==> src/rtl/mux4_rr_arbiter_if.sv <==
// Handshake/bus bundle between the four mux requesters and the round-robin arbiter.
// The master side drives requests and data. The slave side (the arbiter) returns the grant, the select and the gated mux bit.
interface mux4_rr_arbiter_if #(
  parameter int CW = 4
);
  logic [3:0]    req;
  logic [3:0]    d;
  logic [3:0]    gnt;
  logic [1:0]    sel;
  logic          valid;
  logic          y;
  logic [CW-1:0] hold_cnt;

  modport master (
    output req, d,
    input  gnt, sel, valid, y, hold_cnt
  );

  modport slave (
    input  req, d,
    output gnt, sel, valid, y, hold_cnt
  );
endinterface

==> src/rtl/mux4_rr_arbiter.sv <==
// Round-robin arbiter and select sequencer for a 4:1 bit mux.
// A hold limit stops one requester from monopolising the mux.
//
// state | meaning
// IDLE  | no grant; sel keeps its last value
// GRANT | exactly one gnt bit high; sel indexes the owner
module mux4_rr_arbiter #(
  parameter int HOLD_MAX = 8,
  parameter int CW       = 4
) (
  input logic             clk,
  input logic             rst_n,
  mux4_rr_arbiter_if.slave bus
);

  typedef enum logic {IDLE = 1'b0, GRANT = 1'b1} state_t;

  state_t        state_q, state_d;
  logic [1:0]    ptr_q, ptr_d;
  logic [1:0]    sel_q, sel_d;
  logic [3:0]    gnt_q, gnt_d;
  logic [CW-1:0] hold_q, hold_d;

  logic [3:0] others;
  logic [2:0] pick_all, pick_oth;
  logic       expired;
  logic       do_grant;
  logic [1:0] new_idx;

  // Returns {found, index} of the first set mask bit in the order ptr+1, ptr+2, ptr+3, ptr.
  function automatic logic [2:0] rr_pick(input logic [1:0] ptr, input logic [3:0] mask);
    logic [1:0] idx;
    logic [2:0] res;
    res = 3'b000;
    for (int k = 4; k >= 1; k--) begin
      idx = ptr + 2'(k);
      if (mask[idx]) res = {1'b1, idx};
    end
    return res;
  endfunction

  always_ff @(posedge clk or negedge rst_n) begin
    if (!rst_n) begin
      state_q <= IDLE;
      ptr_q   <= 2'd3;
      sel_q   <= 2'd0;
      gnt_q   <= 4'b0000;
      hold_q  <= '0;
    end else begin
      state_q <= state_d;
      ptr_q   <= ptr_d;
      sel_q   <= sel_d;
      gnt_q   <= gnt_d;
      hold_q  <= hold_d;
    end
  end

  always_comb begin
    state_d  = state_q;
    ptr_d    = ptr_q;
    sel_d    = sel_q;
    gnt_d    = gnt_q;
    hold_d   = hold_q;
    do_grant = 1'b0;
    new_idx  = 2'd0;
    others   = bus.req & ~gnt_q;
    pick_all = rr_pick(ptr_q, bus.req);
    pick_oth = rr_pick(ptr_q, others);
    expired  = (HOLD_MAX != 0) && (hold_q == CW'(HOLD_MAX));

    unique case (state_q)
      IDLE: begin
        if (pick_all[2]) begin
          do_grant = 1'b1;
          new_idx  = pick_all[1:0];
        end
      end
      GRANT: begin
        // Release wins over expiry; both hand over straight to the next competitor.
        if (!bus.req[sel_q] || expired) begin
          if (pick_oth[2]) begin
            do_grant = 1'b1;
            new_idx  = pick_oth[1:0];
          end else if (!bus.req[sel_q]) begin
            state_d = IDLE;
            gnt_d   = 4'b0000;
            hold_d  = '0;
          end else begin
            hold_d = CW'(1);
          end
        end else if (hold_q != '1) begin
          hold_d = hold_q + CW'(1);
        end
      end
      default: state_d = IDLE;
    endcase

    if (do_grant) begin
      state_d = GRANT;
      sel_d   = new_idx;
      ptr_d   = new_idx;
      gnt_d   = 4'b0001 << new_idx;
      hold_d  = CW'(1);
    end
  end

  always_comb begin
    bus.gnt      = gnt_q;
    bus.sel      = sel_q;
    bus.valid    = (state_q == GRANT);
    bus.hold_cnt = hold_q;
    bus.y        = (state_q == GRANT) & bus.d[sel_q];
  end

endmodule

==> src/flat_wrapper.sv <==
// flat-port wrapper written by rule: the top's interface ports become plain ports
module mux4_rr_arbiter_flat 
#(
  parameter int HOLD_MAX = 8,
  parameter int CW       = 4
)
  (clk, rst_n, bus_req, bus_d, bus_gnt, bus_sel, bus_valid, bus_y, bus_hold_cnt);
  mux4_rr_arbiter_if #(.CW(CW)) bus_i ();
  input logic clk;
  input logic rst_n;
  input wire logic [$bits(bus_i.req)-1:0] bus_req;
  input wire logic [$bits(bus_i.d)-1:0] bus_d;
  output wire logic [$bits(bus_i.gnt)-1:0] bus_gnt;
  output wire logic [$bits(bus_i.sel)-1:0] bus_sel;
  output wire logic [$bits(bus_i.valid)-1:0] bus_valid;
  output wire logic [$bits(bus_i.y)-1:0] bus_y;
  output wire logic [$bits(bus_i.hold_cnt)-1:0] bus_hold_cnt;
  assign bus_i.req = bus_req;
  assign bus_i.d = bus_d;
  assign bus_gnt = bus_i.gnt;
  assign bus_sel = bus_i.sel;
  assign bus_valid = bus_i.valid;
  assign bus_y = bus_i.y;
  assign bus_hold_cnt = bus_i.hold_cnt;
  mux4_rr_arbiter #(.HOLD_MAX(HOLD_MAX), .CW(CW)) u_core (.clk(clk), .rst_n(rst_n), .bus(bus_i));
endmodule
==> config.mk <==
export PLATFORM = asap7
export DESIGN_NAME = mux4_rr_arbiter_flat
export DESIGN_NICKNAME = d
export VERILOG_FILES = /design/src/rtl/mux4_rr_arbiter_if.sv /design/src/rtl/mux4_rr_arbiter.sv /design/src/flat_wrapper.sv
export SDC_FILE = /design/constraint.sdc
export NUM_CORES = 1
export LEC_CHECK = 0
export BUFFER_PORTS_ARGS = -buffer_cell BUFx2_ASAP7_75t_R
export CAP_MARGIN = 20
export CORE_MARGIN = 3
export CORE_UTILIZATION = 47
export CORNER = BC
export DETAILED_ROUTE_END_ITERATION = 7
export PLACE_DENSITY = 0.71
export SYNTH_ARGS = -nofsm -noshare
export SYNTH_HDL_FRONTEND = slang
export SYNTH_SLANG_ARGS = --single-unit
==> constraint.sdc <==
# times in ps, capacitances in fF
create_clock -name clk -period 530 [get_ports clk]
set_input_delay 26.5 -clock clk [delete_from_list [all_inputs] [get_ports clk]]
set_output_delay 26.5 -clock clk [all_outputs]
set_load 3 [all_outputs]
==> asap7_excerpts/config.mk <==
# Excerpt of asap7/config.mk
# The design's config.mk overrides what is set with ?=.
export DONT_USE_CELLS          = *x1p*_ASAP7* *xp*_ASAP7*
export DONT_USE_CELLS          += SDF* ICG*
export PLACE_DENSITY ?= 0.60
export MIN_ROUTING_LAYER       ?= M2
export MIN_CLK_ROUTING_LAYER   ?= M4
export MAX_ROUTING_LAYER       ?= M7
==> asap7_excerpts/tech.lef <==
# Excerpt of asap7/lef/asap7_tech_1x_201209.lef
LAYER M2
  TYPE ROUTING ;
  DIRECTION HORIZONTAL ;
  WIDTH 0.018 ;
  PITCH 0.045 0.036 ;
END M2
LAYER M3
  TYPE ROUTING ;
  DIRECTION VERTICAL ;
  PITCH 0.036 ;
  WIDTH 0.018 ;
END M3
LAYER M4
  TYPE ROUTING ;
  DIRECTION HORIZONTAL ;
  PITCH 0.048 ;
  WIDTH 0.024 ;
END M4
LAYER M5
  TYPE ROUTING ;
  DIRECTION VERTICAL ;
  PITCH 0.048 ;
  WIDTH 0.024 ;
END M5
LAYER M6
  TYPE ROUTING ;
  DIRECTION HORIZONTAL ;
  PITCH 0.064 ;
  WIDTH 0.032 ;
END M6
LAYER M7
  TYPE ROUTING ;
  DIRECTION VERTICAL ;
  PITCH 0.064 ;
  WIDTH 0.032 ;
  TYPE ROUTING ;
  DIRECTION VERTICAL ;
END M7
# Excerpt of asap7/lef/asap7sc7p5t_28_R_1x_220121a.lef
SITE asap7sc7p5t
  CLASS CORE ;
  SIZE 0.054 BY 0.270 ;
END asap7sc7p5t
==> asap7_excerpts/setRC.tcl <==
# Excerpt of asap7/setRC.tcl
# Resistance in kohm and capacitance in fF, per um of wire. Final timing uses extracted values instead.
set_layer_rc -layer M2 -resistance 4.62311E-02 -capacitance 1.84542E-01
set_layer_rc -layer M3 -resistance 3.63251E-02 -capacitance 1.53955E-01
set_layer_rc -layer M4 -resistance 2.03083E-02 -capacitance 1.89434E-01
set_layer_rc -layer M5 -resistance 1.93005E-02 -capacitance 1.71593E-01
set_layer_rc -layer M6 -resistance 1.18619E-02 -capacitance 1.76146E-01
set_layer_rc -layer M7 -resistance 1.25311E-02 -capacitance 1.47030E-01
set_wire_rc -signal -resistance 3.23151E-02 -capacitance 1.73323E-01
set_wire_rc -clock -resistance 5.13971E-02 -capacitance 1.44549E-01
==> asap7_excerpts/cells.lib <==
/* Parts of the Liberty data used for synthesis and timing (excerpt, values as in the source).
   Cells: for some kinds of gate, the type with the most instances after synthesis of run 1. It also
   covers part of the worst setup path after synthesis of run 1. Some of that path's arcs have their
   delay table, in full. Where several tables fit an arc's edges, the slowest sets its delay; tables
   that set no delay on this path are left out. Further tables are examples, with their first few
   index points only. All files have the units and conditions of the first. Everything else is left
   out. */
/* asap7/lib/NLDM/asap7sc7p5t_AO_RVT_FF_nldm_211120.lib.gz */
library (asap7sc7p5t_AO_RVT_FF_nldm_211120) {
  delay_model : table_lookup;
  capacitive_load_unit (1,ff);
  leakage_power_unit : "1pW";
  time_unit : "1ps";
  voltage_unit : "1V";
  nom_temperature : 0;
  nom_voltage : 0.77;
  operating_conditions (PVT_0P77V_0C) {
    process : 1;
    temperature : 0;
    voltage : 0.77;
  }
  lu_table_template (delay_template_7x7_x1) {
    variable_1 : input_net_transition;
    variable_2 : total_output_net_capacitance;
  }
  cell (AO21x1_ASAP7_75t_R) {
    area : 0.08748;
    leakage_power () {
      value : 82.0151;
    }
    pin (Y) {
      direction : output;
      function : "(A1 * A2) + (B)";
    }
    pin (A1) {
      direction : input;
      capacitance : 0.620008;
      rise_capacitance : 0.620008;
      fall_capacitance : 0.611597;
    }
    pin (A2) {
      direction : input;
      capacitance : 0.634173;
      rise_capacitance : 0.634173;
      fall_capacitance : 0.634001;
    }
    pin (B) {
      direction : input;
      capacitance : 0.634463;
      rise_capacitance : 0.626818;
      fall_capacitance : 0.634463;
    }
  }
  cell (AO32x1_ASAP7_75t_R) {
    area : 0.11664;
    pin (Y) {
      direction : output;
      function : "(A1 * A2 * A3) + (B1 * B2)";
      timing () {
        related_pin : "A2";
        timing_sense : positive_unate;
        timing_type : combinational;
        when : "(A1 * A3 * !B1 * !B2)";
        cell_rise (delay_template_7x7_x1) {
          index_1 ("5, 10, 20, 40, 80, 160, 320");
          index_2 ("0.72, 1.44, 2.88, 5.76, 11.52, 23.04, 46.08");
          values ( \
            "16.8222, 19.3459, 23.7142, 31.6409, 46.882, 77.0978, 137.395", \
            "17.8329, 20.3579, 24.7239, 32.6523, 47.8959, 78.1151, 138.413", \
            "19.8181, 22.3486, 26.7208, 34.64, 49.8944, 80.1098, 140.404", \
            "22.7385, 25.3188, 29.7577, 37.7795, 53.0763, 83.2973, 143.608", \
            "26.8593, 29.4885, 33.9669, 42.0048, 57.391, 87.7325, 148.062", \
            "31.8453, 34.6522, 39.2447, 47.2546, 62.6536, 93.0044, 153.536", \
            "37.2865, 40.4176, 45.3549, 53.6382, 69.0748, 99.3713, 159.874" \
          );
        }
      }
    }
    pin (A1) {
      direction : input;
      capacitance : 0.555933;
      rise_capacitance : 0.551033;
      fall_capacitance : 0.555933;
    }
    pin (A2) {
      direction : input;
      capacitance : 0.469737;
      rise_capacitance : 0.469737;
      fall_capacitance : 0.466388;
    }
    pin (A3) {
      direction : input;
      capacitance : 0.517448;
      rise_capacitance : 0.517448;
      fall_capacitance : 0.513832;
    }
    pin (B1) {
      direction : input;
      capacitance : 0.485909;
      rise_capacitance : 0.485159;
      fall_capacitance : 0.485909;
    }
    pin (B2) {
      direction : input;
      capacitance : 0.443089;
      rise_capacitance : 0.443089;
      fall_capacitance : 0.437955;
    }
  }
}
/* asap7/lib/NLDM/asap7sc7p5t_INVBUF_RVT_FF_nldm_220122.lib.gz */
library (asap7sc7p5t_INVBUF_RVT_FF_nldm_211120) {
  cell (INVx1_ASAP7_75t_R) {
    area : 0.04374;
    leakage_power () {
      value : 32.6162;
    }
    pin (Y) {
      direction : output;
      function : "!A";
    }
    pin (A) {
      direction : input;
      capacitance : 0.683716;
      rise_capacitance : 0.683678;
      fall_capacitance : 0.683716;
    }
  }
}
/* asap7/lib/NLDM/asap7sc7p5t_OA_RVT_FF_nldm_211120.lib.gz */
library (asap7sc7p5t_OA_RVT_FF_nldm_211120) {
  lu_table_template (delay_template_7x7_x1) {
    variable_1 : input_net_transition;
    variable_2 : total_output_net_capacitance;
  }
  cell (OA211x2_ASAP7_75t_R) {
    area : 0.11664;
    leakage_power () {
      value : 109.87;
    }
    pin (Y) {
      direction : output;
      function : "(A1 * B * C) + (A2 * B * C)";
    }
    pin (A1) {
      direction : input;
      capacitance : 0.541166;
      rise_capacitance : 0.536639;
      fall_capacitance : 0.541166;
    }
    pin (A2) {
      direction : input;
      capacitance : 0.570419;
      rise_capacitance : 0.570067;
      fall_capacitance : 0.570419;
    }
    pin (B) {
      direction : input;
      capacitance : 0.437017;
      rise_capacitance : 0.437017;
      fall_capacitance : 0.430291;
    }
    pin (C) {
      direction : input;
      capacitance : 0.447261;
      rise_capacitance : 0.447261;
      fall_capacitance : 0.439142;
    }
  }
  cell (OA31x2_ASAP7_75t_R) {
    area : 0.2187;
    pin (Y) {
      direction : output;
      function : "(A1 * B1) + (A2 * B1) + (A3 * B1)";
      timing () {
        related_pin : "A1";
        timing_sense : positive_unate;
        timing_type : combinational;
        cell_fall (delay_template_7x7_x1) {
          index_1 ("5, 10, 20, 40, 80, 160, 320");
          index_2 ("1.44, 2.88, 5.76, 11.52, 23.04, 46.08, 92.16");
          values ( \
            "17.2466, 19.7762, 23.9598, 31.2385, 44.8923, 71.6939, 125.142", \
            "18.1706, 20.693, 24.8834, 32.1738, 45.8317, 72.6422, 126.089", \
            "19.7821, 22.313, 26.4907, 33.7924, 47.4501, 74.2303, 127.674", \
            "22.1453, 24.7553, 28.9957, 36.3615, 50.0199, 76.812, 130.25", \
            "25.3712, 28.1527, 32.5925, 40.1396, 53.9649, 80.9261, 134.337", \
            "29.7904, 32.7458, 37.4639, 45.2702, 59.2165, 86.0547, 139.771", \
            "34.8636, 38.2161, 43.4114, 51.69, 66.1028, 93.2623, 146.582" \
          );
        }
      }
    }
    pin (A1) {
      direction : input;
      capacitance : 0.976859;
      rise_capacitance : 0.958731;
      fall_capacitance : 0.976859;
    }
    pin (A2) {
      direction : input;
      capacitance : 0.981166;
      rise_capacitance : 0.965254;
      fall_capacitance : 0.981166;
    }
    pin (A3) {
      direction : input;
      capacitance : 1.15869;
      rise_capacitance : 1.15869;
      fall_capacitance : 1.1571;
    }
    pin (B1) {
      direction : input;
      capacitance : 0.556164;
      rise_capacitance : 0.556164;
      fall_capacitance : 0.54864;
    }
  }
}
/* asap7/lib/NLDM/asap7sc7p5t_SIMPLE_RVT_FF_nldm_211120.lib.gz */
library (asap7sc7p5t_SIMPLE_RVT_FF_nldm_250407) {
  cell (NAND2x1_ASAP7_75t_R) {
    area : 0.08748;
    cell_leakage_power : 73.0228;
    leakage_power () {
      value : 73.0228;
    }
    pin (Y) {
      direction : output;
      function : "(!A) + (!B)";
    }
    pin (A) {
      direction : input;
      capacitance : 1.07898;
      rise_capacitance : 1.07898;
      fall_capacitance : 1.04531;
    }
    pin (B) {
      direction : input;
      capacitance : 1.08055;
      rise_capacitance : 1.07894;
      fall_capacitance : 1.08055;
    }
  }
}
/* asap7/lib/NLDM/asap7sc7p5t_SEQ_RVT_FF_nldm_220123.lib */
library (asap7sc7p5t_SEQ_RVT_FF_nldm_220123) {
  lu_table_template (delay_template_7x7) {
    variable_1 : input_net_transition;
    variable_2 : total_output_net_capacitance;
  }
  power_lut_template (passive_power_template_7x1) {
    variable_1 : input_transition_time;
  }
  cell (DFFASRHQNx1_ASAP7_75t_R) {
    area : 0.37908;
    leakage_power () {
      value : 190.671;
    }
    pin (QN) {
      direction : output;
      function : "IQN";
      timing () {
        related_pin : "CLK";
        timing_sense : non_unate;
        timing_type : rising_edge;
        cell_rise (delay_template_7x7) {
          index_1 ("5, 10, 20, 40, 80, 160, 320");
          index_2 ("0.72, 1.44, 2.88, 5.76, 11.52, 23.04, 46.08");
          values ( \
            "36.9439, 40.4758, 46.3054, 55.9834, 72.4464, 103.23, 163.707", \
            "38.459, 42.001, 47.8334, 57.5094, 74.0094, 104.727, 165.441", \
            "41.1668, 44.7092, 50.5411, 60.2201, 76.7139, 107.432, 168.159", \
            "45.1073, 48.6359, 54.4694, 64.1477, 80.6348, 111.372, 172.001", \
            "50.24, 53.786, 59.6159, 69.2883, 85.7843, 116.456, 177.253", \
            "56.9003, 60.432, 66.263, 75.9417, 92.3965, 123.158, 183.723", \
            "64.9872, 68.507, 74.3301, 83.9773, 100.474, 131.281, 191.669" \
          );
        }
      }
    }
    pin (CLK) {
      direction : input;
      capacitance : 0.503152;
      rise_capacitance : 0.503152;
      fall_capacitance : 0.502958;
      internal_power () {
        when : "(!D * !RESETN * !SETN * !QN)";
        rise_power (passive_power_template_7x1) {
          index_1 ("5, 10, 20");
          values ( \
            "0.3345, 0.32966, 0.324972" \
          );
        }
      }
    }
    pin (D) {
      direction : input;
      capacitance : 0.623429;
      rise_capacitance : 0.623429;
      fall_capacitance : 0.620511;
    }
    pin (RESETN) {
      direction : input;
      capacitance : 0.802909;
      rise_capacitance : 0.802909;
      fall_capacitance : 0.800303;
    }
    pin (SETN) {
      direction : input;
      capacitance : 1.16446;
      rise_capacitance : 1.16211;
      fall_capacitance : 1.16446;
    }
    ff (IQN,IQNN) {
      clear : "!SETN";
      clocked_on : "CLK";
      next_state : "!D";
      preset : "!RESETN";
    }
  }
}
* Yosys cells after proc, flatten, opt, wreduce, memory -nomap -nowiden
Cells that the tools add are included.
Operators by class: reductions and logical operators 7, muxes and demuxes 52, shift-type cells 1, add/sub/neg operators 4, eq/ne operators 5, bitwise logic cells 4, magnitude comparators 5
Operator list (number):
- $mux 4 | 10
- $mux 3 | 8
- $bmux 1 s2 | 10
- $mux 1 | 19
- $lt 2x3->1 const B | 5
- $mux 2 | 3
- $add 2x2->2 const B | 2
- $add 4x1->4 const B | 1
- $and 4x4->4 | 1
- $eq 4x4->1 const B | 1
- $ne 4x4->1 const B | 1
- $not 4->4 | 1
- $pmux 2 s2 | 1
- $reduce_and 4->1 | 1
- $reduce_bool 2->1 | 2
- $shl 1x2->4 const A | 1
- $ne 3x3->1 const B | 1
- $reduce_and 3->1 | 1
- $reduce_bool 3->1 | 1
- $add 2x1->2 const B | 1
- $ne 2x1->1 const B | 1
- $ne 2x2->1 const B | 1
- $pmux 1 s2 | 1
- $and 1x1->1 | 1
- 3 further kinds | 3
Word-level totals: register bits 13, input bits 10, output and inout bits 12, word-level logic and storage cells 83

* Depth between registers and ports, before layout
Gate-level depths: netlist of run 1.
depth after elaboration 13, depth in mapped cells 7, depth with buffers taken out 6

* Worst setup path after synthesis of run 1
No wires, ideal clock.
path type register to register, start point register u_core.sel_q[0], in the netlist u_core.bus.sel[0], end point register u_core.gnt_q[0], in the netlist u_core.bus.gnt[0], clock period less this slack 208.8 ps, library setup time 14.9 ps, slack 321.2 ps, required time 515.1 ps, buffers on the path 0, arrival time 193.9 ps, stages on the path, launching flop included 7, cells stage by stage DFFASRHQNx1 > INVx2 > OA211x2 > OA31x2 > OA211x2 > AOI22x1 > AO32x1
On the way: cells in the longest elaborated chain, start to end 8, elaborated cells on any way between the ends 15
RTL lines:
- start, declared | line mux4_rr_arbiter.sv:20 | logic [1:0] sel_q, sel_d;
- start signal, assigned | line mux4_rr_arbiter.sv:52 | sel_q <= sel_d;
- $bmux 1 s2 * | line mux4_rr_arbiter.sv:80, mux4_rr_arbiter.sv:84
- $mux 1 (implied by the code) * | line mux4_rr_arbiter.sv:80, mux4_rr_arbiter.sv:84
- $logic_not 1->1 | line mux4_rr_arbiter.sv:80 | if (!bus.req[sel_q] || expired) begin
- $logic_or 1x1->1 | line mux4_rr_arbiter.sv:80
- $mux 1 or $mux 2 (tied branches) | line mux4_rr_arbiter.sv:80
- $pmux 1 s2 or $pmux 2 s2 (tied branches) | line mux4_rr_arbiter.sv:71 | unique case (state_q)
- $ne 2x2->1 (no line), or another cell as far along
- $reduce_and 4->1 (no line) or $mux 4 (tied branches)
- end signal, assigned | line mux4_rr_arbiter.sv:53 | gnt_q <= gnt_d;
- end, declared | line mux4_rr_arbiter.sv:21 | logic [3:0] gnt_q, gnt_d;
Every way passes the cells marked *; elsewhere a longest branch is shown, timed or not. The select of a mux whose other input is x is not followed. A chain may end at the register's enable or synchronous reset.

* Worst setup path after layout of run 1
start point register u_core.sel_q[1], in the netlist u_core.bus.sel[1], end point register u_core.gnt_q[0], in the netlist u_core.bus.gnt[0]
Same word-level chain as after synthesis.

* Use of the excerpt's cells after synthesis of run 1
Cells by type:
- INVx1 | number 15, area of all instances 0.656 sq um
- DFFASRHQNx1 | number 13, area of all instances 4.928 sq um
- AO21x1 | number 11, area of all instances 0.962 sq um
- OA211x2 | number 7, area of all instances 0.816 sq um
- NAND2x1 | number 7, area of all instances 0.612 sq um
- AO32x1 | number 2, area of all instances 0.233 sq um
- OA31x2 | number 1, area of all instances 0.219 sq um
- types not in the excerpt (23) | number 60, area of all instances 6.196 sq um
- all cells | number 116, area of all instances 14.624 sq um

* Slew, load and delay along the worst setup path after synthesis of run 1
No wires, ideal clock.
Launch: path type register to register, launch clock arrival 0.0 ps
Arc by arc:
- DFFASRHQNx1 | timing arc CLK -> QN, transitions rise -> rise, input transition 0.0 ps, fanout 4, load capacitance 3.57 fF, cell delay 47.1 ps, arrival at the output 47.1 ps
- INVx2 | timing arc A -> Y, transitions rise -> fall, input transition 31.3 ps, fanout 3, load capacitance 3.98 fF, cell delay 13.4 ps, arrival at the output 60.5 ps
- OA211x2 | timing arc C -> Y, transitions fall -> fall, input transition 16.6 ps, fanout 3, load capacitance 2.64 fF, cell delay 33.3 ps, arrival at the output 93.7 ps
- OA31x2 | timing arc A1 -> Y, transitions fall -> fall, input transition 14.3 ps, fanout 5, load capacitance 3.92 fF, cell delay 22.9 ps, arrival at the output 116.6 ps
- OA211x2 | timing arc C -> Y, transitions fall -> fall, input transition 16.0 ps, fanout 1, load capacitance 1.25 fF, cell delay 30.3 ps, arrival at the output 146.9 ps
- AOI22x1 | timing arc B2 -> Y, transitions fall -> rise, input transition 10.8 ps, fanout 6, load capacitance 6.04 fF, cell delay 24.0 ps, arrival at the output 170.9 ps
- AO32x1 | timing arc A2 -> Y, transitions rise -> rise, input transition 46.3 ps, fanout 1, load capacitance 0.62 fF, cell delay 23.0 ps, arrival at the output 193.9 ps
At the end point: arrival time 193.9 ps, required time 515.1 ps, slack 321.2 ps

==> run_summary.xml, run 1 <==
<?xml version="1.0" encoding="UTF-8"?>
<metrics>
  <group name="sta">
    <metric name="clock_skew" unit="ps">2.46</metric>
    <metric name="fin_setup_tns" unit="ps">0</metric>
    <metric name="rsz0062_at_grt" unit="">false</metric>
    <metric name="fmaxAchievable" unit="GHz">4.63</metric>
    <metric name="layout_setup_ws" unit="ps">314</metric>
    <metric name="final_count_of_negative_setup_slack_endpoints" unit="">0</metric>
    <metric name="hold_slack" unit="ps">8.70</metric>
    <metric name="tightestPinTransition" unit="ps">60.1</metric>
    <metric name="slew_headroom" unit="">0.812</metric>
    <metric name="final_hold_viol_count" unit="">0</metric>
    <metric name="post-route-min-period" unit="ps">216</metric>
    <metric name="pins_over_their_slew_limit" unit="">0</metric>
    <metric name="post-route-period-util" unit="">0.407</metric>
  </group>
  <group name="floorplanning">
    <metric name="placement_rows" unit="">19</metric>
    <metric name="core_region_area" unit="sq um">28.3</metric>
    <metric name="initial_utilization" unit="">0.518</metric>
    <metric name="top_level_ports" unit="">22</metric>
    <metric name="dieArea" unit="sq um">134</metric>
    <metric name="die_w" unit="um">11.6</metric>
    <metric name="chipHeight" unit="um">11.6</metric>
  </group>
  <group name="critical_path">
    <metric name="crit_slowest_cell" unit="">DFFASRHQNx1_ASAP7_75t_R</metric>
    <metric name="critical-path-max-stage-delay" unit="ps">59</metric>
    <metric name="worst-setup-path-type" unit="">reg2reg</metric>
    <metric name="crit_top_cell" unit="">OA211x2_ASAP7_75t_R</metric>
    <metric name="worst_ep_required_time" unit="ps">550</metric>
    <metric name="crit_family" unit="">compound AO/OA/AOI/OAI gates</metric>
    <metric name="critical_path.startpoint_type" unit="">flop</metric>
    <metric name="r2r_cells" unit="">6</metric>
    <metric name="worstPathBufferInverterCount" unit="">0</metric>
    <metric name="critical_path_cell_count" unit="">6</metric>
    <metric name="timing.critical_path.to_type" unit="">flop</metric>
    <metric name="crit_arrival" unit="ps">236</metric>
    <metric name="path_max_fanout" unit="">7</metric>
    <metric name="timing.critical_path.cells" unit="">NAND2x1 -&gt; OA211x2 -&gt; OA31x2 -&gt; OA211x2 -&gt; AOI22x1 -&gt; AO32x1</metric>
  </group>
  <group name="clock_network">
    <metric name="clkLatencyLatePin" unit="ps">31</metric>
    <metric name="ctsLongestPathBuffers" unit="">2</metric>
    <metric name="cts_buffers" unit="">3</metric>
    <metric name="clockRootBuffer" unit="">BUFx2_ASAP7_75t_R</metric>
    <metric name="cts.clk_slew.worst_paths" unit="ps">18</metric>
    <metric name="cts.sinks" unit="">13</metric>
    <metric name="tritoncts" unit="">done</metric>
    <metric name="cts_htree_levels" unit="">1</metric>
    <metric name="cts_post_setup_buffers_inserted" unit="">0</metric>
  </group>
  <group name="detailed_routing">
    <metric name="detail_route.vias_per_cell" unit="">6.55</metric>
    <metric name="detailedRoute.firstIterationViolations" unit="">57</metric>
    <metric name="drt.antenna.violating_nets" unit="">0</metric>
    <metric name="num_vias" unit="">1232</metric>
    <metric name="wl_per_cell" unit="um">1.86</metric>
    <metric name="drcViolationCount" unit="">0</metric>
    <metric name="drt_pre_antenna_iters" unit="">2</metric>
    <metric name="routed_wirelength" unit="um">349</metric>
  </group>
  <group name="pwr">
    <metric name="pwr_density_cell" unit="nW/um^2">17400</metric>
    <metric name="leak_pwr" unit="nW">8.63</metric>
    <metric name="max-vdd-ir-drop" unit="mV">6.62</metric>
  </group>
  <group name="cells_and_area">
    <metric name="final_layout_size_suffix_gt1_frac" unit="">0.373</metric>
    <metric name="multi_input_comb_area" unit="sq um">8.50</metric>
    <metric name="filler_cell_count" unit="">168</metric>
    <metric name="layout.core_utilization" unit="">0.629</metric>
    <metric name="finish.net_count" unit="">161</metric>
    <metric name="diodes" unit="">0</metric>
    <metric name="stdcell_count" unit="">188</metric>
    <metric name="layout-area-overhead-vs-synth" unit="%">21.5</metric>
    <metric name="layout.area.seq" unit="sq um">4.93</metric>
  </group>
  <group name="synth">
    <metric name="synthAdderAreaFrac" unit="">0</metric>
    <metric name="post_synth_and_or_nand_nor_area_fraction" unit="">0.231</metric>
    <metric name="synth-warning-count" unit="">1</metric>
    <metric name="combinational_family_with_the_most_area_after_synthesis" unit="">compound AO/OA/AOI/OAI gates</metric>
    <metric name="yosysSeqAreaShare" unit="">0.337</metric>
    <metric name="flip_flop_and_latch_count_after_synthesis" unit="">13</metric>
    <metric name="avgSynthCellArea" unit="sq um">0.126</metric>
    <metric name="netlist_instances" unit="">116</metric>
    <metric name="library_cells_used_by_synthesis" unit="">30</metric>
    <metric name="synth-compound-area-share" unit="">0.350</metric>
    <metric name="synth_xor_xnor_area_share" unit="">0</metric>
    <metric name="synth_area" unit="sq um">14.6</metric>
  </group>
  <group name="placed_design">
    <metric name="place_inst" unit="">183</metric>
    <metric name="pre_cts_ws" unit="ps">319</metric>
    <metric name="placement.io_buffers" unit="">21</metric>
    <metric name="placed_wire_length_estimate_after_detailed_placement" unit="um">291</metric>
    <metric name="routability_driven_placement_congestion_ratio" unit="">0.494</metric>
  </group>
  <group name="global_route">
    <metric name="grt_start_max_net_pins" unit="">14</metric>
    <metric name="first_pass_grt_wire_length" unit="um">546</metric>
    <metric name="groute.usage.overall" unit="">0.0308</metric>
    <metric name="first_global_vias" unit="">1156</metric>
    <metric name="grt.overflow.total" unit="">0</metric>
  </group>
  <group name="worst_hold_path">
    <metric name="holdCritPathClass" unit="">in2async</metric>
  </group>
  <group name="outcome">
    <metric name="status" unit="">finished, final reports clean</metric>
  </group>
  <group name="run">
    <metric name="maxCapViolations" unit="">0</metric>
  </group>
</metrics>
==> state kept, by name (all words and copies together), names as in the netlist <==
register / cells
u_core.bus.sel: 2
u_core.ptr_q: 2
u_core.bus.gnt: 4
u_core.bus.hold_cnt: 4
u_core.bus.valid: 1
==> timing repair <==
action                    in CTS  in global routing
hold buffers                   1                  0
hold endpoints to repair      11                  0
resized for setup              0                  0
==> routing by layer <==
layer  wire (um)  part of all wire  vias to the layer above  global-route usage
M1             -                 -                      475                   -
M2           123              0.35                      666              0.0633
M3           153              0.44                       84              0.0551
M4            67              0.19                        7              0.0288
M5             5             0.014                        0             0.00445
M6             0                 0                        0                   0
M7             0                 0                        -                   0
==> cells by family after synthesis <==
logic type / after synthesis
buf+inv: 21
compound gates: 44
flops: 13
other cells: 1
simple gates: 37
==> cells in the mapped netlist <==
master	instances	area, sq um
OAI21x1_ASAP7_75t_R	3	0.350
AO21x1_ASAP7_75t_R	11	0.962
OA211x2_ASAP7_75t_R	7	0.816
BUFx2_ASAP7_75t_R	2	0.146
AO32x1_ASAP7_75t_R	2	0.233
OR3x1_ASAP7_75t_R	6	0.525
NOR2x1_ASAP7_75t_R	4	0.350
AO22x2_ASAP7_75t_R	1	0.146
NAND2x1_ASAP7_75t_R	7	0.612
INVx2_ASAP7_75t_R	2	0.117
INVx1_ASAP7_75t_R	15	0.656
AND3x1_ASAP7_75t_R	3	0.262
AND4x2_ASAP7_75t_R	1	0.117
AND2x2_ASAP7_75t_R	6	0.525
AO221x1_ASAP7_75t_R	6	0.875
BUFx6f_ASAP7_75t_R	1	0.146
OAI22x1_ASAP7_75t_R	2	0.292
OA31x2_ASAP7_75t_R	1	0.219
OR4x1_ASAP7_75t_R	2	0.204
OR2x4_ASAP7_75t_R	1	0.117
OA21x2_ASAP7_75t_R	7	0.714
AO22x1_ASAP7_75t_R	1	0.131
OR5x1_ASAP7_75t_R	1	0.117
AOI21x1_ASAP7_75t_R	2	0.233
BUFx3_ASAP7_75t_R	1	0.0875
AOI22x1_ASAP7_75t_R	1	0.146
AND4x1_ASAP7_75t_R	2	0.204
TIEHIx1_ASAP7_75t_R	1	0.0437
DFFASRHQNx1_ASAP7_75t_R	13	4.93
OR2x2_ASAP7_75t_R	4	0.350
==> cell type report <==
class                           count  area share
Multi-Input combinational cell     81       0.478
Sequential cell                    13       0.277
Timing Repair Buffer               22      0.0902
Tap cell                           38      0.0623
Inverter                           17      0.0435
Tie cell                           13      0.0320
Clock buffer                        4      0.0164
==> power breakdown <==
group	switching [W]	total [W]	leakage, nW	internal (W)
Clock	0.0000122	0.0000222	0.174	0.0000100
Combinational	0.000101	0.000200	6.98	0.0000992
Sequential	0.0000281	0.0000873	1.47	0.0000592
Total	0.000141	0.000310	8.63	0.000168
==> worst register-to-register path, stage by stage, from the launching register on <==
cell and delay (ps):
DFFASRHQNx1_ASAP7_75t_R 59, NAND2x1_ASAP7_75t_R 10, OA211x2_ASAP7_75t_R 31, OA31x2_ASAP7_75t_R 24
OA211x2_ASAP7_75t_R 31, AOI22x1_ASAP7_75t_R 25, AO32x1_ASAP7_75t_R 24
==> through the flow <==
step	cell area (sq um)	total power (W)
floorplan	15.1	0.000255
CTS	17.8	0.000311
global placement	17.4	0.000287
detailed placement	17.4	0.000289
global route	17.8	0.000322
finish	17.8	0.000310
==> placed cells by master, fill, tap and decap left out, types with 3 or more instances in the layout <==
| master | netlist | layout |
|---|---|---|
| INVx1_ASAP7_75t_R | 15 | 15 |
| BUFx2_ASAP7_75t_R | 2 | 26 |
| OA21x2_ASAP7_75t_R | 7 | 7 |
| OR2x2_ASAP7_75t_R | 4 | 4 |
| NAND2x1_ASAP7_75t_R | 7 | 7 |
| OAI21x1_ASAP7_75t_R | 3 | 3 |
| NOR2x1_ASAP7_75t_R | 4 | 4 |
| AO221x1_ASAP7_75t_R | 6 | 6 |
| OA211x2_ASAP7_75t_R | 7 | 7 |
| OR3x1_ASAP7_75t_R | 6 | 6 |
| TIEHIx1_ASAP7_75t_R | 1 | 13 |
| DFFASRHQNx1_ASAP7_75t_R | 13 | 13 |
| AND3x1_ASAP7_75t_R | 3 | 3 |
| AO21x1_ASAP7_75t_R | 11 | 11 |
| AND2x2_ASAP7_75t_R | 6 | 6 |
==> path summary, 6_finish.rpt <==
| kind | startpoint | end | slack (ps) |
|---|---|---|---|
| worst max-delay path | u_core.bus.sel[1]$_DFFE_PN0P_ | u_core.bus.gnt[0]$_DFFE_PN0P_ | 314 |
| worst max register to register | u_core.bus.sel[1]$_DFFE_PN0P_ | u_core.bus.gnt[0]$_DFFE_PN0P_ | 314 |
| max in group asynchronous | rst_n | u_core.ptr_q[0]$_DFFE_PN1P_ | 495 |
| worst min-delay path | rst_n | u_core.bus.gnt[3]$_DFFE_PN0P_ | 9 |
| min in group clk | u_core.bus.gnt[3]$_DFFE_PN0P_ | u_core.bus.gnt[3]$_DFFE_PN0P_ | 45 |
| worst min register to register | u_core.bus.gnt[3]$_DFFE_PN0P_ | u_core.bus.gnt[3]$_DFFE_PN0P_ | 45 |
Power figures use the tool's default switching activity.
==> run 2, diff against run 1 <==
==> constraint.sdc (replaced) <==
# times in ps, capacitances in fF
create_clock -name clk -period 215 [get_ports clk]
set_input_delay 10.75 -clock clk [delete_from_list [all_inputs] [get_ports clk]]
set_output_delay 10.75 -clock clk [all_outputs]
set_load 3 [all_outputs]
==> run 2 against run 1 <==
  * Setup slack lost 300 ps
  * Wire length grew 3.4%
  * Clock skew grew 0.089 ps
  * Non-clock buffer count grew 7
  * Power grew to 2.6 times the previous value
  * Largest cell class unchanged
  * Fmax grew 5.2%
  * Utilization grew 2.1 points
  * Register-to-register slack lost 300 ps
  * Largest power group unchanged
  * Clock-buffer cell count is the same
==> run_summary.xml, run 2 (same netlist as run 1, synthesis figures left out) <==
<?xml version="1.0" encoding="UTF-8"?>
<metrics>
  <group name="sta">
    <metric name="fin_setup_tns" unit="ps">0</metric>
    <metric name="slew_headroom" unit="">0.860</metric>
    <metric name="clock_skew" unit="ps">2.55</metric>
    <metric name="tightestPinTransition" unit="ps">44.7</metric>
    <metric name="post-route-period-util" unit="">0.954</metric>
    <metric name="final_count_of_negative_setup_slack_endpoints" unit="">0</metric>
    <metric name="hold_slack" unit="ps">4.72</metric>
    <metric name="layout_setup_ws" unit="ps">9.89</metric>
    <metric name="final_hold_viol_count" unit="">0</metric>
    <metric name="post-route-min-period" unit="ps">205</metric>
    <metric name="rsz0062_at_grt" unit="">false</metric>
    <metric name="pins_over_their_slew_limit" unit="">0</metric>
    <metric name="fmaxAchievable" unit="GHz">4.88</metric>
  </group>
  <group name="floorplanning">
    <metric name="chipHeight" unit="um">11.6</metric>
    <metric name="dieArea" unit="sq um">134</metric>
    <metric name="die_w" unit="um">11.6</metric>
    <metric name="core_region_area" unit="sq um">28.3</metric>
    <metric name="initial_utilization" unit="">0.518</metric>
    <metric name="top_level_ports" unit="">22</metric>
    <metric name="placement_rows" unit="">19</metric>
  </group>
  <group name="critical_path">
    <metric name="r2r_cells" unit="">7</metric>
    <metric name="timing.critical_path.cells" unit="">NAND2x1 -&gt; OA211x2 -&gt; OA31x2 -&gt; OA211x2 -&gt; AOI22x1 -&gt; BUFx3 -&gt; OAI22x1</metric>
    <metric name="critical_path.reg2reg.startpoint" unit="">u_core.bus.sel[1]$_DFFE_PN0P_</metric>
    <metric name="regToRegSetupSlack" unit="ps">10</metric>
    <metric name="crit_slowest_cell" unit="">DFFASRHQNx1_ASAP7_75t_R</metric>
    <metric name="worst-setup-path-type" unit="">reg2reg</metric>
    <metric name="endpoint_of_the_most_critical_register_to_register_path" unit="">u_core.bus.gnt[3]$_DFFE_PN0P_</metric>
    <metric name="worst_ep_required_time" unit="ps">234</metric>
    <metric name="timing.critical_path.to_type" unit="">flop</metric>
    <metric name="crit_family" unit="">compound AO/OA/AOI/OAI gates</metric>
    <metric name="crit_top_cell" unit="">OA211x2_ASAP7_75t_R</metric>
    <metric name="path_max_fanout" unit="">7</metric>
    <metric name="worstPathBufferInverterCount" unit="">1</metric>
    <metric name="critical-path-max-stage-delay" unit="ps">59</metric>
    <metric name="crit_arrival" unit="ps">224</metric>
    <metric name="critical_path.startpoint_type" unit="">flop</metric>
  </group>
  <group name="clock_network">
    <metric name="clkLatencyLatePin" unit="ps">31</metric>
    <metric name="number_of_gates_given_a_new_drive_strength_after_cts" unit="">0</metric>
    <metric name="tritoncts" unit="">done</metric>
    <metric name="cts_post_setup_buffers_inserted" unit="">0</metric>
    <metric name="holdBufCountCts" unit="">2</metric>
    <metric name="ctsLongestPathBuffers" unit="">2</metric>
    <metric name="clockRootBuffer" unit="">BUFx2_ASAP7_75t_R</metric>
    <metric name="cts.clk_slew.worst_paths" unit="ps">19</metric>
    <metric name="cts_htree_levels" unit="">1</metric>
    <metric name="cts.sinks" unit="">13</metric>
    <metric name="cts_buffers" unit="">3</metric>
  </group>
  <group name="detailed_routing">
    <metric name="drt.antenna.violating_nets" unit="">0</metric>
    <metric name="wl_per_cell" unit="um">1.85</metric>
    <metric name="drt_pre_antenna_iters" unit="">4</metric>
    <metric name="num_vias" unit="">1274</metric>
    <metric name="detail_route.vias_per_cell" unit="">6.53</metric>
    <metric name="drcViolationCount" unit="">0</metric>
    <metric name="routed_wirelength" unit="um">361</metric>
    <metric name="detailedRoute.firstIterationViolations" unit="">49</metric>
  </group>
  <group name="global_route">
    <metric name="groute.usage.overall" unit="">0.0321</metric>
    <metric name="first_pass_grt_wire_length" unit="um">564</metric>
    <metric name="grt_start_max_net_pins" unit="">14</metric>
    <metric name="first_global_vias" unit="">1165</metric>
    <metric name="grt.overflow.total" unit="">0</metric>
  </group>
  <group name="outcome">
    <metric name="status" unit="">finished, final reports clean</metric>
  </group>
  <group name="cells_and_area">
    <metric name="layout.area.seq" unit="sq um">4.93</metric>
    <metric name="layout.cells.most_common_list" unit="">BUFx2_ASAP7_75t_R, INVx1_ASAP7_75t_R, DFFASRHQNx1_ASAP7_75t_R, TIEHIx1_ASAP7_75t_R, AO21x1_ASAP7_75t_R</metric>
    <metric name="layout-area-overhead-vs-synth" unit="%">25.6</metric>
    <metric name="final_layout_size_suffix_gt1_frac" unit="">0.401</metric>
    <metric name="multi_input_comb_area" unit="sq um">8.50</metric>
    <metric name="layout_commonest_cell" unit="">BUFx2_ASAP7_75t_R</metric>
    <metric name="finish.net_count" unit="">168</metric>
    <metric name="filler_cell_count" unit="">156</metric>
    <metric name="layout.core_utilization" unit="">0.650</metric>
    <metric name="diodes" unit="">0</metric>
  </group>
  <group name="placed_design">
    <metric name="routability_driven_placement_congestion_ratio" unit="">0.486</metric>
    <metric name="placed_wire_length_estimate_after_detailed_placement" unit="um">300</metric>
    <metric name="pre_cts_ws" unit="ps">12.5</metric>
    <metric name="placement.io_buffers" unit="">21</metric>
  </group>
  <group name="pwr">
    <metric name="max-vdd-ir-drop" unit="mV">19.8</metric>
    <metric name="final_power" unit="W">0.000799</metric>
    <metric name="pwr_density_cell" unit="nW/um^2">43500</metric>
    <metric name="leak_pwr" unit="nW">9.19</metric>
  </group>
  <group name="worst_hold_path">
    <metric name="holdCritPathClass" unit="">in2async</metric>
  </group>
  <group name="run">
    <metric name="maxCapViolations" unit="">0</metric>
  </group>
</metrics>
## run 2: cell count changes in the layout (fill, tap and decap cells not counted), sizes merged
cell	change
BUF	+7
## run 2: worst max path at each step
| stage | to | from | slack (ps) | cells after the start |
|---|---|---|---|---|
| after floorplan | u_core.bus.gnt[0]$_DFFE_PN0P_ | u_core.bus.sel[0]$_DFFE_PN0P_ | 6 | 6 |
| after global placement | u_core.bus.gnt[3]$_DFFE_PN0P_ | u_core.bus.sel[1]$_DFFE_PN0P_ | 15 | 7 |
| after detailed placement | u_core.bus.gnt[1]$_DFFE_PN0P_ | u_core.bus.sel[1]$_DFFE_PN0P_ | 12 | 7 |
| after CTS | u_core.bus.gnt[1]$_DFFE_PN0P_ | u_core.bus.sel[1]$_DFFE_PN0P_ | 11 | 7 |
| after global routing | u_core.bus.gnt[1]$_DFFE_PN0P_ | u_core.bus.sel[1]$_DFFE_PN0P_ | 5 | 7 |
| final | u_core.bus.gnt[3]$_DFFE_PN0P_ | u_core.bus.sel[1]$_DFFE_PN0P_ | 10 | 7 |
## run 2: per-layer routing
metal | track usage | vias to the layer above | wire length [um]
M7 | 0 | - | 0
M6 | 0 | 0 | 0
M5 | 0.00504 | 0 | 6
M4 | 0.0259 | 7 | 70
M3 | 0.0584 | 95 | 162
M2 | 0.0678 | 683 | 121
M1 | - | 489 | -
## run 2: stage by stage
stage / instances / area (sq um)
after floorplan: 128 / 15.1
after CTS: 195 / 18.4
final: 195 / 18.4
after global placement: 189 / 17.9
after global routing: 195 / 18.4
after detailed placement: 189 / 17.9
## run 2: cell type report
| cell class | count | share of cell area |
|---|---|---|
| Multi-Input combinational cell | 81 | 0.463 |
| Sequential cell | 13 | 0.268 |
| Timing Repair Buffer | 29 | 0.120 |
| Tap cell | 38 | 0.0603 |
| Inverter | 17 | 0.0421 |
| Tie cell | 13 | 0.0310 |
| Clock buffer | 4 | 0.0159 |
## run 2: worst reg2reg max path, stage by stage (launching register included)
cell                     delay (ps)
DFFASRHQNx1_ASAP7_75t_R          59
NAND2x1_ASAP7_75t_R              16
OA211x2_ASAP7_75t_R              25
OA31x2_ASAP7_75t_R               29
OA211x2_ASAP7_75t_R              22
AOI22x1_ASAP7_75t_R              12
BUFx3_ASAP7_75t_R                20
OAI22x1_ASAP7_75t_R              11
## run 2: power by group
part | leakage (nW) | switching (W) | internal (W) | total [W]
Clock | 0.174 | 0.0000303 | 0.0000248 | 0.0000551
Combinational | 7.54 | 0.000277 | 0.000269 | 0.000546
Sequential | 1.47 | 0.0000525 | 0.000146 | 0.000198
==> run 3, diff against run 2 <==
--- a/config.mk
+++ b/config.mk
@@ -7,6 +7,7 @@
 export LEC_CHECK = 0
 export BUFFER_PORTS_ARGS = -buffer_cell BUFx2_ASAP7_75t_R
 export CAP_MARGIN = 20
+export CORE_ASPECT_RATIO = 1.75
 export CORE_MARGIN = 3
 export CORE_UTILIZATION = 47
 export CORNER = BC
==> run 3 against run 2 <==
  * Utilization fell by 0.98 points
  * Largest power group unchanged
  * Sequential share of layout area decreased by 0.46 points
  * Highest routed layer unchanged
  * Non-clock buffer count shrank 1
==> run_summary.xml, run 3 (same netlist as run 1, synthesis figures left out) <==
<?xml version="1.0" encoding="UTF-8"?>
<metrics>
  <group name="outcome">
    <metric name="status" unit="">finished, final reports clean</metric>
  </group>
  <group name="floorplanning">
    <metric name="dieArea" unit="sq um">137</metric>
    <metric name="initial_utilization" unit="">0.501</metric>
    <metric name="chipHeight" unit="um">13.4</metric>
    <metric name="top_level_ports" unit="">22</metric>
    <metric name="die_w" unit="um">10.2</metric>
    <metric name="placement_rows" unit="">26</metric>
    <metric name="core_region_area" unit="sq um">29.2</metric>
  </group>
  <group name="sta">
    <metric name="fmaxAchievable" unit="GHz">4.76</metric>
    <metric name="post-route-min-period" unit="ps">210</metric>
    <metric name="tightestPinTransition" unit="ps">47.2</metric>
    <metric name="pins_over_their_slew_limit" unit="">0</metric>
    <metric name="rsz0062_at_grt" unit="">false</metric>
    <metric name="final_hold_viol_count" unit="">0</metric>
    <metric name="post-route-period-util" unit="">0.978</metric>
    <metric name="final_count_of_negative_setup_slack_endpoints" unit="">0</metric>
    <metric name="layout_setup_ws" unit="ps">4.83</metric>
    <metric name="fin_setup_tns" unit="ps">0</metric>
    <metric name="slew_headroom" unit="">0.852</metric>
    <metric name="clock_skew" unit="ps">2.02</metric>
  </group>
  <group name="critical_path">
    <metric name="worst-setup-path-type" unit="">reg2reg</metric>
    <metric name="critical_path.startpoint_type" unit="">flop</metric>
    <metric name="timing.critical_path.to_type" unit="">flop</metric>
    <metric name="worst_ep_required_time" unit="ps">233</metric>
    <metric name="path_max_fanout" unit="">7</metric>
    <metric name="crit_arrival" unit="ps">228</metric>
  </group>
  <group name="pwr">
    <metric name="pwr_density_cell" unit="nW/um^2">42300</metric>
    <metric name="sequentialPowerShare" unit="">0.251</metric>
    <metric name="leak_pwr" unit="nW">9.11</metric>
    <metric name="power.clock.fraction" unit="">0.069</metric>
    <metric name="p_int" unit="W">0.000435</metric>
    <metric name="power.combinational.fraction" unit="">0.680</metric>
    <metric name="p_sw" unit="W">0.000355</metric>
    <metric name="p_sw_frac" unit="">0.449</metric>
    <metric name="max-vdd-ir-drop" unit="mV">9.72</metric>
  </group>
  <group name="clock_network">
    <metric name="tritoncts" unit="">done</metric>
    <metric name="cts_buffers" unit="">3</metric>
    <metric name="clockRootBuffer" unit="">BUFx2_ASAP7_75t_R</metric>
    <metric name="cts.clk_slew.worst_paths" unit="ps">18</metric>
    <metric name="cts.sinks" unit="">13</metric>
    <metric name="cts_post_setup_buffers_inserted" unit="">0</metric>
    <metric name="clkLatencyLatePin" unit="ps">31</metric>
    <metric name="cts_htree_levels" unit="">1</metric>
    <metric name="ctsLongestPathBuffers" unit="">2</metric>
  </group>
  <group name="global_route">
    <metric name="grt-busiest-layer" unit="">M3</metric>
    <metric name="grt.overflow.total" unit="">0</metric>
    <metric name="global_route.usage.m2" unit="">0.0555</metric>
    <metric name="grt_start_max_net_pins" unit="">14</metric>
    <metric name="groute.usage.overall" unit="">0.0320</metric>
    <metric name="grt_util_m3" unit="">0.0715</metric>
    <metric name="first_global_vias" unit="">1150</metric>
    <metric name="first_pass_grt_wire_length" unit="um">559</metric>
    <metric name="grtUsagem4" unit="">0.0130</metric>
  </group>
  <group name="cells_and_area">
    <metric name="finalInstanceArea" unit="sq um">18.7</metric>
    <metric name="layout.cells.most_common_list" unit="">BUFx2_ASAP7_75t_R, INVx1_ASAP7_75t_R, DFFASRHQNx1_ASAP7_75t_R, TIEHIx1_ASAP7_75t_R, AO21x1_ASAP7_75t_R</metric>
    <metric name="filler_cell_count" unit="">193</metric>
    <metric name="diodes" unit="">0</metric>
    <metric name="layout-area-overhead-vs-synth" unit="%">27.8</metric>
    <metric name="finish.net_count" unit="">167</metric>
    <metric name="final_layout_size_suffix_gt1_frac" unit="">0.397</metric>
    <metric name="layout_commonest_cell" unit="">BUFx2_ASAP7_75t_R</metric>
  </group>
  <group name="placed_design">
    <metric name="dpl_cell_area" unit="sq um">18.3</metric>
    <metric name="placed_wire_length_estimate_after_detailed_placement" unit="um">305</metric>
    <metric name="placement.io_buffers" unit="">21</metric>
    <metric name="routability_driven_placement_congestion_ratio" unit="">0.523</metric>
    <metric name="pre_cts_ws" unit="ps">9.83</metric>
  </group>
  <group name="detailed_routing">
    <metric name="drt_pre_antenna_iters" unit="">4</metric>
    <metric name="drcViolationCount" unit="">0</metric>
    <metric name="drt.antenna.violating_nets" unit="">0</metric>
    <metric name="routed_wirelength" unit="um">360</metric>
    <metric name="detailedRoute.firstIterationViolations" unit="">37</metric>
    <metric name="wl_per_cell" unit="um">1.73</metric>
    <metric name="num_vias" unit="">1282</metric>
    <metric name="detail_route.vias_per_cell" unit="">6.16</metric>
  </group>
  <group name="run">
    <metric name="maxCapViolations" unit="">0</metric>
  </group>
  <group name="worst_hold_path">
    <metric name="holdCritPathClass" unit="">in2async</metric>
  </group>
</metrics>
[run 3: final timing paths]
| path | startpoint | to | slack, ps | cells past startpoint |
|---|---|---|---|---|
| worst min register to register | u_core.bus.gnt[3]$_DFFE_PN0P_ | u_core.bus.gnt[3]$_DFFE_PN0P_ | 43 | 1 |
| max in group asynchronous | rst_n | u_core.ptr_q[1]$_DFFE_PN1P_ | 183 | 3 |
| min in group clk | bus_req[2] | u_core.bus.gnt[0]$_DFFE_PN0P_ | 36 | 5 |
| worst max-delay path | u_core.bus.sel[1]$_DFFE_PN0P_ | u_core.bus.gnt[0]$_DFFE_PN0P_ | 5 | 6 |
| worst min-delay path | rst_n | u_core.bus.gnt[1]$_DFFE_PN0P_ | 6 | 3 |
| worst max register to register | u_core.bus.sel[1]$_DFFE_PN0P_ | u_core.bus.gnt[0]$_DFFE_PN0P_ | 5 | 6 |
[run 3: per-layer routing]
layer	wire length, um	part of all wire
M4	32	0.089
M3	201	0.56
M7	0	0
M5	22	0.061
M6	0	0
M2	104	0.29
[run 3: worst max-delay path: stages (launching register included)]
cell                     delay (ps)
DFFASRHQNx1_ASAP7_75t_R          59
NAND2x1_ASAP7_75t_R               8
OA211x2_ASAP7_75t_R              30
OA31x2_ASAP7_75t_R               24
OA211x2_ASAP7_75t_R              31
AOI22x1_ASAP7_75t_R              21
AO32x1_ASAP7_75t_R               22
[run 3: final cells by class]
type | count | area, sq um | share of cell area
Clock buffer | 4 | 0.292 | 0.0156
Inverter | 17 | 0.773 | 0.0413
Multi-Input combinational cell | 81 | 8.50 | 0.455
Sequential cell | 13 | 4.93 | 0.264
Tap cell | 52 | 1.52 | 0.0811
Tie cell | 13 | 0.569 | 0.0304
Timing Repair Buffer | 28 | 2.11 | 0.113
[run 3: per-stage QoR]
step	utilization	total power [W]	hold WS, ps	instances
after floorplan	-	0.000628	-15.0	128
after global placement	0.625	0.000734	15.1	202
after detailed placement	0.625	0.000739	15.0	202
after CTS	0.640	0.000794	4.58	208
after global routing	0.640	0.000821	4.23	208
final	0.640	0.000790	5.56	208
[run 3: what timing repair did]
action | 4_1_cts | 5_1_grt
hold endpoints to repair | 13 | 0
hold buffers | 2 | 0
resized for setup | 0 | 0
[run 3: power by group through the flow]
stage / logic [W] / clock network (W) / registers [W]
2_1_floorplan: 0.000437 / 0 / 0.000191
3_3_place_gp: 0.000534 / 0 / 0.000200
3_5_place_dp: 0.000537 / 0 / 0.000201
4_1_cts: 0.000540 / 0.0000552 / 0.000199
5_1_grt: 0.000561 / 0.0000580 / 0.000202
6_report: 0.000537 / 0.0000543 / 0.000199
